**src/rtl/systolic_result_drain_if.sv**
```systemverilog
// systolic_result_drain_if: start/snapshot inputs and row-stream handshake of the result drain (row_parity present under DRAIN_PARITY_EN)
interface systolic_result_drain_if #(
  parameter int N     = 3,
  parameter int ACC_W = 17
);
  localparam int IW = $clog2(N);
  logic                 start;
  logic [N*N*ACC_W-1:0] c_flat;
  logic                 out_ready;
  logic                 row_valid;
  logic [N*ACC_W-1:0]   row_data;
  logic [IW-1:0]        row_idx;
  logic                 clear_acc;
  logic                 busy;
  logic                 overrun;
`ifdef DRAIN_PARITY_EN
  logic                 row_parity;
  modport master (output start, c_flat, out_ready,
                  input  row_valid, row_data, row_idx, clear_acc, busy, overrun, row_parity);
  modport slave  (input  start, c_flat, out_ready,
                  output row_valid, row_data, row_idx, clear_acc, busy, overrun, row_parity);
`else
  modport master (output start, c_flat, out_ready,
                  input  row_valid, row_data, row_idx, clear_acc, busy, overrun);
  modport slave  (input  start, c_flat, out_ready,
                  output row_valid, row_data, row_idx, clear_acc, busy, overrun);
`endif
endinterface

```
**src/rtl/systolic_result_drain.sv**
```systemverilog
// systolic_result_drain: snapshot N x N accumulators after the compute window and stream them out row by row (optional DRAIN_PARITY_EN adds row_parity)
module systolic_result_drain #(
  parameter int N              = 3,
  parameter int ACC_W          = 17,
  parameter int COMPUTE_CYCLES = 7
) (
  input logic                   clk,
  input logic                   reset,
  systolic_result_drain_if.slave bus
);
  localparam int IW = $clog2(N);
  localparam int CW = $clog2(COMPUTE_CYCLES + 1);
  localparam int RW = N * ACC_W;
  typedef enum logic [1:0] {IDLE, WAIT, DRAIN} state_t;
  state_t        r_state;
  logic [CW-1:0] r_cnt;
  logic [RW-1:0] r_snap [N];
  logic [RW-1:0] r_row_data;
  logic [IW-1:0] r_row_idx;
  logic          r_row_valid;
  logic          r_clear_acc;
  logic          r_busy;
  logic          r_overrun;
  logic [IW-1:0] w_next_idx;
  logic [RW-1:0] w_first_row;
`ifdef DRAIN_PARITY_EN
  logic          r_parity;
`endif
  // next row index during drain and row 0 straight from the array (it is snapshotted on the same edge)
  always_comb begin
    w_next_idx  = r_row_idx + IW'(1);
    w_first_row = bus.c_flat[RW-1:0];
  end
  // sequencing FSM: count compute window, snapshot, then hand rows out on each handshake
  always_ff @(posedge clk or posedge reset) begin
    if (reset) begin
      r_state     <= IDLE;
      r_cnt       <= '0;
      r_row_data  <= '0;
      r_row_idx   <= '0;
      r_row_valid <= 1'b0;
      r_clear_acc <= 1'b0;
      r_busy      <= 1'b0;
      r_overrun   <= 1'b0;
      for (int i = 0; i < N; i++) r_snap[i] <= '0;
`ifdef DRAIN_PARITY_EN
      r_parity    <= 1'b0;
`endif
    end else begin
      r_clear_acc <= 1'b0;
      if (bus.start && r_state != IDLE) r_overrun <= 1'b1;
      case (r_state)
        IDLE: if (bus.start) begin
          r_state <= WAIT;
          r_cnt   <= '0;
          r_busy  <= 1'b1;
        end
        WAIT: if (r_cnt == CW'(COMPUTE_CYCLES - 1)) begin
          for (int i = 0; i < N; i++) r_snap[i] <= bus.c_flat[i*RW +: RW];
          r_row_data  <= w_first_row;
          r_row_idx   <= '0;
          r_row_valid <= 1'b1;
          r_clear_acc <= 1'b1;
          r_state     <= DRAIN;
`ifdef DRAIN_PARITY_EN
          r_parity    <= ^w_first_row;
`endif
        end else begin
          r_cnt <= r_cnt + CW'(1);
        end
        DRAIN: if (r_row_valid && bus.out_ready) begin
          if (r_row_idx == IW'(N - 1)) begin
            r_state     <= IDLE;
            r_row_valid <= 1'b0;
            r_busy      <= 1'b0;
          end else begin
            r_row_idx  <= w_next_idx;
            r_row_data <= r_snap[w_next_idx];
`ifdef DRAIN_PARITY_EN
            r_parity   <= ^r_snap[w_next_idx];
`endif
          end
        end
        default: r_state <= IDLE;
      endcase
    end
  end
  assign bus.row_valid = r_row_valid;
  assign bus.row_data  = r_row_data;
  assign bus.row_idx   = r_row_idx;
  assign bus.clear_acc = r_clear_acc;
  assign bus.busy      = r_busy;
  assign bus.overrun   = r_overrun;
`ifdef DRAIN_PARITY_EN
  assign bus.row_parity = r_parity;
`endif
endmodule
```
**src/flat_wrapper.sv**
```systemverilog
// flat-port wrapper written by rule: the top's interface ports become plain ports
module systolic_result_drain_flat 
#(
  parameter int N              = 3,
  parameter int ACC_W          = 17,
  parameter int COMPUTE_CYCLES = 7
)
  (clk, reset, bus_start, bus_c_flat, bus_out_ready, bus_row_valid, bus_row_data, bus_row_idx, bus_clear_acc, bus_busy, bus_overrun);
  systolic_result_drain_if #(.N(N), .ACC_W(ACC_W)) bus_i ();
  input logic clk;
  input logic reset;
  input wire logic [$bits(bus_i.start)-1:0] bus_start;
  input wire logic [$bits(bus_i.c_flat)-1:0] bus_c_flat;
  input wire logic [$bits(bus_i.out_ready)-1:0] bus_out_ready;
  output wire logic [$bits(bus_i.row_valid)-1:0] bus_row_valid;
  output wire logic [$bits(bus_i.row_data)-1:0] bus_row_data;
  output wire logic [$bits(bus_i.row_idx)-1:0] bus_row_idx;
  output wire logic [$bits(bus_i.clear_acc)-1:0] bus_clear_acc;
  output wire logic [$bits(bus_i.busy)-1:0] bus_busy;
  output wire logic [$bits(bus_i.overrun)-1:0] bus_overrun;
  assign bus_i.start = bus_start;
  assign bus_i.c_flat = bus_c_flat;
  assign bus_i.out_ready = bus_out_ready;
  assign bus_row_valid = bus_i.row_valid;
  assign bus_row_data = bus_i.row_data;
  assign bus_row_idx = bus_i.row_idx;
  assign bus_clear_acc = bus_i.clear_acc;
  assign bus_busy = bus_i.busy;
  assign bus_overrun = bus_i.overrun;
  systolic_result_drain #(.N(N), .ACC_W(ACC_W), .COMPUTE_CYCLES(COMPUTE_CYCLES)) u_core (.clk(clk), .reset(reset), .bus(bus_i));
endmodule
```
**config.mk**
```make
export PLATFORM = asap7
export DESIGN_NAME = systolic_result_drain_flat
export DESIGN_NICKNAME = d
export VERILOG_FILES = /design/src/rtl/systolic_result_drain_if.sv /design/src/rtl/systolic_result_drain.sv /design/src/flat_wrapper.sv
export SDC_FILE = /design/constraint.sdc
export NUM_CORES = 1
export LEC_CHECK = 0
export ABC_AREA = 0
export BUFFER_PORTS_ARGS = -buffer_cell BUFx2_ASAP7_75t_R
export CORE_MARGIN = 1
export CORE_UTILIZATION = 45
export CORNER = BC
export DETAILED_ROUTE_END_ITERATION = 12
export PLACE_DENSITY = 0.68
export SKIP_CTS_REPAIR_TIMING = 1
export SLEW_MARGIN = 20
export SYNTH_ARGS = -nofsm -noshare
export SYNTH_HDL_FRONTEND = slang
export SYNTH_SLANG_ARGS = --single-unit
```
**constraint.sdc**
```tcl
# times in ps, capacitances in fF
create_clock -name clk -period 485 [get_ports clk]
set_input_delay 24.25 -clock clk [delete_from_list [all_inputs] [get_ports clk]]
set_output_delay 24.25 -clock clk [all_outputs]
set_load 5 [all_outputs]
```
==> impl_metrics.env, run 1 <==
export IMPL_rsz0062_at_grt="no"
export IMPL_max_slew_margin_pct=9.70
export IMPL_grt_use_total_pct=9.41
export IMPL_area_growth_syn_to_layout_pct=34.0
export IMPL_path_cells="INVx2 -> OR3x1 -> OR3x4 -> BUFx6f -> BUFx16f -> NAND2x1 -> OA21x2 -> BUFx2"
export IMPL_cts_tree="built"
export IMPL_fin_skew_ps=5.68
export IMPL_tns_ps=0
export IMPL_synth_compound_area_share_pct=26.8
export IMPL_drt_first_pass_iters=4
export IMPL_root_buffer="BUFx4"
export IMPL_worst_setup_path_start_kind="register"
export IMPL_wl_m2_um=1340
export IMPL_dr_wl_m4_um=354
export IMPL_gp_congestion=0.546
export IMPL_avgSynthCellArea_um2=0.149
export IMPL_post_route_util_pct=61.2
export IMPL_holdWs_ps=-32.3
export IMPL_cp_data_arrival_time_ps=413
export IMPL_synth_xor_area_share_pct=0
export IMPL_dpl_hpwl_um=2230
export IMPL_setup_viol=0
export IMPL_htree_levels=1
export IMPL_cp_end_kind="register"
export IMPL_io_buffers=213
export IMPL_crit_type="reg2reg"
export IMPL_yosysUniqueCellTypes=28
export IMPL_synth_comb_area_leader="compound AO/OA/AOI/OAI gates"
export IMPL_ir_worst_vdd_mv=5.50
export IMPL_num_io_pins=214
export IMPL_min_period_ps=358
export IMPL_drc=0
export IMPL_mostFrequentLayoutCells="BUFx2, DFFASRHQNx1, TIEHIx1"
export IMPL_leakagePower_nw=105
export IMPL_row_count=69
export IMPL_clk_latency_ps=72
export IMPL_max_freq_mhz=2800
export IMPL_core_um2=350
export IMPL_routed_via_density=6.41
export IMPL_finalCritPeriodShare_pct=73.8
export IMPL_worstMarginPinSlew_ps=289
export IMPL_required_ps=541
export IMPL_hold_viol_final=118
export IMPL_dieArea_um2=435
export IMPL_synth_simple_area_share_pct=15.6
export IMPL_cts_buffers=26
export IMPL_ant_nets=0
export IMPL_finalMaxSlewViolations=0
export IMPL_antenna_cells=0
export IMPL_wl_per_cell_um=1.91
export IMPL_grt_max_degree=128
export IMPL_die_h_um=20.8
export IMPL_synthAdderAreaFrac_pct=0
export IMPL_final_nets=1938
export IMPL_syn_inst=1070
export IMPL_cts_buffer_depth=3
export IMPL_drt_iter0_drc=241
export IMPL_ys_ff_latch=215
export IMPL_status="complete, but fails checks"
export IMPL_synth_seq_area_share_pct=51.0
export IMPL_cpLargestDelayFamily="simple AND/OR/NAND/NOR gates"
export IMPL_grt_pass1_wl_um=5330
export IMPL_initial_core_util_pct=45.7
export IMPL_cts_sinks=215
export IMPL_critical_path_max_stage_delay_ps=52
export IMPL_clk_pin_slew_worst_paths_ps=12
export IMPL_slowest_stage="DFFASRHQNx1"
export IMPL_dr_total_vias=12400
export IMPL_worst_path_buf_inv=4
export IMPL_wl_um=3690
export IMPL_dieWidth_um=20.8
export IMPL_ys_warnings_count=1
export IMPL_final_common_cell="BUFx2"
export IMPL_syn_area_um2=160
export IMPL_violations="negative hold slack"
export IMPL_worstPathMaxFanout=77
export IMPL_overflow=0
export IMPL_grt_pass1_vias=10200
export IMPL_drive_gt1_share_pct=51.1
export IMPL_dr_wl_m3_um=1820
export IMPL_p_per_area_nw_per_um2=19600
export IMPL_hp_class="in2reg"
export IMPL_maxCapViolCount=0
worst paths after layout:
check	start	end	slack, ps	depth (start not counted)
max reg2reg	u_core.r_cnt[0]	u_core.r_snap[26]	127	8
min reg2reg	u_core.r_cnt[0]	u_core.r_cnt[0]	46	1
min in group asynchronous	reset	u_core.r_snap[68]	-9	2
min	bus_c_flat[80]	u_core.r_snap[80]	-32	2
max in group asynchronous	reset	u_core.r_snap[36]	376	3
max	u_core.r_cnt[0]	u_core.r_snap[26]	127	8
final cells by class:
type / count / area [µm²]
inverter: 71 / 3.22
clock buffer: 45 / 6.65
fill: 1813 / 136
sequential: 215 / 81.5
timing repair buffer: 555 / 41.4
multi-input combinational: 697 / 67.9
tie: 215 / 9.40
tap: 138 / 4.02
power breakdown:
| group | internal (mW) | switching, mW |
|---|---|---|
| Sequential | 1.20 | 0.277 |
| Combinational | 1.17 | 0.985 |
| Clock | 0.340 | 0.234 |
metal layers:
layer	GRT usage [%]	share of wire (%)
M6	0	0
M4	2.30	9.6
M7	0	0
M2	22.9	36
M5	2.89	4.7
M3	18.3	49
synth_stat cells, drive strengths merged:
library cell / number / area, µm²
OAI22: 48 / 7.00
NOR2: 58 / 5.07
AND2: 49 / 4.29
AND3: 3 / 0.262
BUF: 86 / 7.33
OA22: 2 / 0.292
OR4: 3 / 0.306
AO21: 149 / 13.6
OA21: 206 / 21.0
TIEHI: 1 / 0.0437
DFFASRHQN: 215 / 81.5
AO22: 1 / 0.131
NAND2: 155 / 13.6
INV: 71 / 3.19
OAI21: 1 / 0.117
OR2: 8 / 0.700
OR3: 8 / 0.700
OA211: 6 / 0.700
kinds of logic after synthesis:
kind of cell,count (synthesis)
other,1
AOI/OAI and AO/OA,413
and+or+nand+nor,284
DFF,215
buffers and inverters,157
sequential cells by signal, indices dropped and copies added (netlist names):
name,cells
u_core.r_snap,153
u_core.bus.row_data,51
u_core.r_cnt,3
u_core.bus.row_idx,2
u_core.r_state,2
u_core.bus.busy,1
u_core.bus.clear_acc,1
u_core.bus.overrun,1
u_core.bus.row_valid,1
metrics by stage:
stage,instance area [µm²],instances,setup WS [ps],hold WS [ps],total power [mW]
global placement,184,1566,138,40.6,3.36
global route,214,1936,108,-37.4,4.34
CTS,190,1611,123,-39.7,3.95
floorplan,169,1284,53.3,27.2,3.14
detailed placement,184,1566,131,40.7,3.37
finish,214,1936,127,-32.3,4.21
(Power assumes the default switching activity.)
==> run 2: changes to the inputs <==
clock period = 330 ps   (was 485 ps; I/O delays follow)
==> impl_metrics.env, run 2 (synthesized netlist as in run 1, its figures left out) <==
export IMPL_critical_path_max_stage_delay_ps=52
export IMPL_initial_core_util_pct=45.7
export IMPL_dieWidth_um=20.8
export IMPL_gp_congestion=0.564
export IMPL_drt_iter0_drc=178
export IMPL_grt_pass1_vias=10500
export IMPL_wl_m2_um=1350
export IMPL_drt_first_pass_iters=4
export IMPL_ir_worst_vdd_mv=9.71
export IMPL_holdWs_ps=-44.1
export IMPL_final_nets=1947
export IMPL_clk_pin_slew_worst_paths_ps=13
export IMPL_setup_viol=0
export IMPL_max_slew_margin_pct=-15.9
export IMPL_place_ws_ps=55.7
export IMPL_top_register="u_core.r_snap"
export IMPL_dieArea_um2=435
export IMPL_max_freq_mhz=3170
export IMPL_leakagePower_nw=105
export IMPL_cts_tree="built"
export IMPL_row_count=69
export IMPL_min_period_ps=315
export IMPL_maxCapViolCount=0
export IMPL_largest_register_ffs=153
export IMPL_die_h_um=20.8
export IMPL_io_buffers=213
export IMPL_dr_wl_m3_um=1910
export IMPL_cp_data_arrival_time_ps=372
export IMPL_dr_wl_m4_um=357
export IMPL_setup_ws_ps=14.8
export IMPL_mostFrequentLayoutCells="BUFx2, DFFASRHQNx1, TIEHIx1"
export IMPL_required_ps=386
export IMPL_crit_type="reg2reg"
export IMPL_clk_latency_ps=74
export IMPL_path_cells="INVx2 -> OR3x1 -> OR3x4 -> BUFx6f -> NAND2x1 -> OA21x2 -> BUFx2"
export IMPL_cp_end_kind="register"
export IMPL_status="complete, but fails checks"
export IMPL_grt_max_degree=120
export IMPL_area_growth_syn_to_layout_pct=34.3
export IMPL_dr_total_vias=12600
export IMPL_antenna_cells=0
export IMPL_core_um2=350
export IMPL_ant_nets=0
export IMPL_grt_use_total_pct=9.56
export IMPL_worst_setup_path_start_kind="register"
export IMPL_root_buffer="BUFx4"
export IMPL_hp_class="in2async"
export IMPL_nFillCells=1819
export IMPL_post_route_util_pct=61.3
export IMPL_rsz0062_at_grt="no"
export IMPL_finalMaxSlewViolations=39
export IMPL_num_io_pins=214
export IMPL_htree_levels=1
export IMPL_routed_via_density=6.50
export IMPL_final_common_cell="BUFx2"
export IMPL_slowest_stage="DFFASRHQNx1"
export IMPL_dpl_hpwl_um=2340
export IMPL_finalCritPeriodShare_pct=95.5
export IMPL_tns_ps=0
export IMPL_hold_viol_final=221
export IMPL_wl_um=3780
export IMPL_overflow=0
export IMPL_drive_gt1_share_pct=51.2
export IMPL_totalPowerFinal_mw=6.20
export IMPL_violations="negative hold slack, max-slew violations"
export IMPL_wl_per_cell_um=1.95
export IMPL_worstPathMaxFanout=119
export IMPL_grt_pass1_wl_um=5430
export IMPL_drc=0
export IMPL_cts_buffers=26
export IMPL_p_per_area_nw_per_um2=28900
export IMPL_cts_buffer_depth=3
export IMPL_worstMarginPinSlew_ps=371
export IMPL_cts_sinks=215
export IMPL_fin_skew_ps=6.46
[run 2: cell types whose count changed in the layout (fill, tap and decap cells not counted), sizes merged]
cell	change
INV	+1
BUF	+5
[run 2: final cells by class]
cell class / instances / area [µm²] / area share (%)
clock buffers: 41 / 6.42 / 2.99
clock inverters: 1 / 0.0729 / 0.0340
inverters: 71 / 3.24 / 1.51
multi-input cells: 697 / 67.9 / 31.7
flip-flops and latches: 215 / 81.5 / 38.0
well taps: 138 / 4.02 / 1.87
tie cells: 215 / 9.40 / 4.38
repair buffers: 564 / 42.0 / 19.6
[run 2: path summary, 6_finish.rpt]
path,start,slack (ps),cells after the start,end
setup / recovery,u_core.r_cnt[0],15,7,u_core.r_snap[18]
hold / removal,reset,-44,2,u_core.r_snap[38]
setup reg to reg,u_core.r_cnt[0],15,7,u_core.r_snap[18]
hold reg to reg,u_core.r_cnt[0],46,1,u_core.r_cnt[0]
max in group asynchronous,reset,190,3,u_core.r_snap[144]
min in group clk,bus_c_flat[77],-41,2,u_core.r_snap[77]
[run 2: worst max-delay path, delay by kind of cell, from the launching register on]
family                 cells  cell delay (ps)
buffers and inverters      3               54
DFF                        1               52
and+or+nand+nor            3               99
AOI/OAI and AO/OA          1               20
[run 2: per-layer routing]
| layer | GRT usage [%] | part of all wire [%] | vias up |
|---|---|---|---|
| M1 | - | - | 4776 |
| M2 | 22.7 | 36 | 6918 |
| M3 | 19.2 | 50 | 776 |
| M4 | 2.49 | 9.4 | 159 |
| M5 | 2.56 | 4.4 | 0 |
| M6 | 0 | 0 | 0 |
| M7 | 0 | 0 | - |
[run 2: power by group]
| part | internal [mW] | switching (mW) |
|---|---|---|
| sequential | 1.76 | 0.415 |
| clock | 0.494 | 0.346 |
| combinational | 1.73 | 1.45 |
[run 2: metrics by stage]
stage	area, µm²	hold slack (ps)	cells
CTS	191	-48.3	1618
global route	215	-46.4	1942
finish	215	-44.1	1942
detailed placement	185	32.9	1576
global placement	185	32.8	1576
floorplan	169	19.5	1284
==> run 3: changes to the inputs <==
SETUP_SLACK_MARGIN = 30.0   (was default)
SLEW_MARGIN = 5   (was 20)
==> impl_metrics.env, run 3 (synthesized netlist as in run 1, its figures left out) <==
export IMPL_pwr_share_clk_pct=13.7
export IMPL_holdWs_ps=-43.6
export IMPL_wl_m2_um=1350
export IMPL_p_seq_share_pct=35.4
export IMPL_p_int_mw=3.96
export IMPL_p_sw_share_pct=35.7
export IMPL_post_route_util_pct=61.3
export IMPL_critical_path_max_stage_delay_ps=52
export IMPL_worstMarginPinSlew_ps=369
export IMPL_cts_sinks=215
export IMPL_grt_max_degree=120
export IMPL_timing_rr_start="u_core.r_cnt[0]"
export IMPL_final_nets=1947
export IMPL_combPwrFrac_pct=51.0
export IMPL_setup_ws_ps=25.4
export IMPL_dr_total_vias=12600
export IMPL_clk_pin_slew_worst_paths_ps=13
export IMPL_regArea_um2=81.5
export IMPL_crit_type="reg2reg"
export IMPL_max_freq_mhz=3280
export IMPL_dr_wl_m3_um=1890
export IMPL_multi_input_area_um2=67.9
export IMPL_htree_levels=1
export IMPL_row_count=69
export IMPL_dieArea_um2=435
export IMPL_fin_skew_ps=6.49
export IMPL_dr_wl_m4_um=357
export IMPL_mostFrequentLayoutCells="BUFx2, DFFASRHQNx1, TIEHIx1"
export IMPL_maxCapViolCount=0
export IMPL_worst_setup_path_start_kind="register"
export IMPL_nFillCells=1821
export IMPL_rsz0062_at_grt="no"
export IMPL_ant_nets=0
export IMPL_p_per_area_nw_per_um2=28700
export IMPL_path_cells="INVx2 -> OR3x1 -> OR3x4 -> BUFx6f -> NAND2x1 -> OA21x2"
export IMPL_cts_tree="built"
export IMPL_required_ps=385
export IMPL_rr_worst_depth=6
export IMPL_leakagePower_nw=105
export IMPL_cts_buffers=26
export IMPL_wl_um=3770
export IMPL_hold_viol_final=215
export IMPL_root_buffer="BUFx4"
export IMPL_top_register="u_core.r_snap"
export IMPL_cts_buffer_depth=3
export IMPL_routed_via_density=6.48
export IMPL_cp_end_kind="register"
export IMPL_area_growth_syn_to_layout_pct=34.3
export IMPL_antenna_cells=0
export IMPL_setup_viol=0
export IMPL_placed_area_um2=185
export IMPL_hp_class="in2async"
export IMPL_die_h_um=20.8
export IMPL_final_common_cell="BUFx2"
export IMPL_min_period_ps=305
export IMPL_finalMaxSlewViolations=37
export IMPL_overflow=0
export IMPL_drt_first_pass_iters=4
export IMPL_dieWidth_um=20.8
export IMPL_grt_pass1_vias=10500
export IMPL_num_io_pins=214
export IMPL_final_cells=1942
export IMPL_status="complete, but fails checks"
export IMPL_core_um2=350
export IMPL_largest_register_ffs=153
export IMPL_p_sw_mw=2.20
export IMPL_gp_congestion=0.564
export IMPL_grt_pass1_wl_um=5430
export IMPL_clk_latency_ps=74
export IMPL_worstSetupStartpoint="u_core.r_cnt[0]"
export IMPL_slowest_stage="DFFASRHQNx1"
export IMPL_violations="negative hold slack, max-slew violations"
export IMPL_totalPowerFinal_mw=6.16
export IMPL_cp_data_arrival_time_ps=360
export IMPL_drive_gt1_share_pct=51.2
export IMPL_drc=0
export IMPL_ir_worst_vdd_mv=9.72
export IMPL_wl_per_cell_um=1.94
export IMPL_drt_iter0_drc=207
export IMPL_finalCritPeriodShare_pct=92.3
export IMPL_dpl_hpwl_um=2340
export IMPL_tns_ps=0
export IMPL_place_ws_ps=55.7
export IMPL_initial_core_util_pct=45.7
export IMPL_worstPathMaxFanout=119
export IMPL_grt_use_total_pct=9.56
export IMPL_fin_area_um2=215
export IMPL_dp_cells=1576
export IMPL_max_slew_margin_pct=-15.2
export IMPL_io_buffers=213
## run 3: routing by layer
metal	vias up	part of all wire (%)	GRT usage, %
M7	-	0	0
M6	0	0	0
M5	0	4.4	2.56
M4	166	9.5	2.49
M3	774	50	19.2
M2	6877	36	22.7
M1	4776	-	-
## run 3: final timing paths
check / slack, ps / end
setup / recovery: 25 / u_core.r_snap[72]
hold / removal: -44 / u_core.r_snap[38]
setup reg to reg: 25 / u_core.r_snap[72]
hold reg to reg: 46 / u_core.r_cnt[0]
max in group asynchronous: 191 / u_core.r_snap[144]
min in group clk: -41 / u_core.r_snap[35]
## run 3: cell type report
cell class              instances  area share [%]
well taps                     138            1.87
multi-input cells             697            31.7
clock inverters                 1          0.0340
inverters                      71            1.51
clock buffers                  41            2.99
repair buffers                564            19.6
tie cells                     215            4.38
flip-flops and latches        215            38.0
## run 3: worst max-delay path, delay by kind of cell, from the launching register on
kind | cells | cell delay [ps]
compound gates | 1 | 20
buf+inv | 2 | 40
flops | 1 | 52
simple gates | 3 | 99
## run 3: power by group through the flow
stage               combinational [mW]  sequential [mW]  clock [mW]
floorplan                         2.46             2.13           0
global placement                  2.76             2.19           0
detailed placement                2.78             2.19           0
CTS                               2.79             2.17       0.849
global route                      3.26             2.20       0.884
finish                            3.14             2.18       0.841
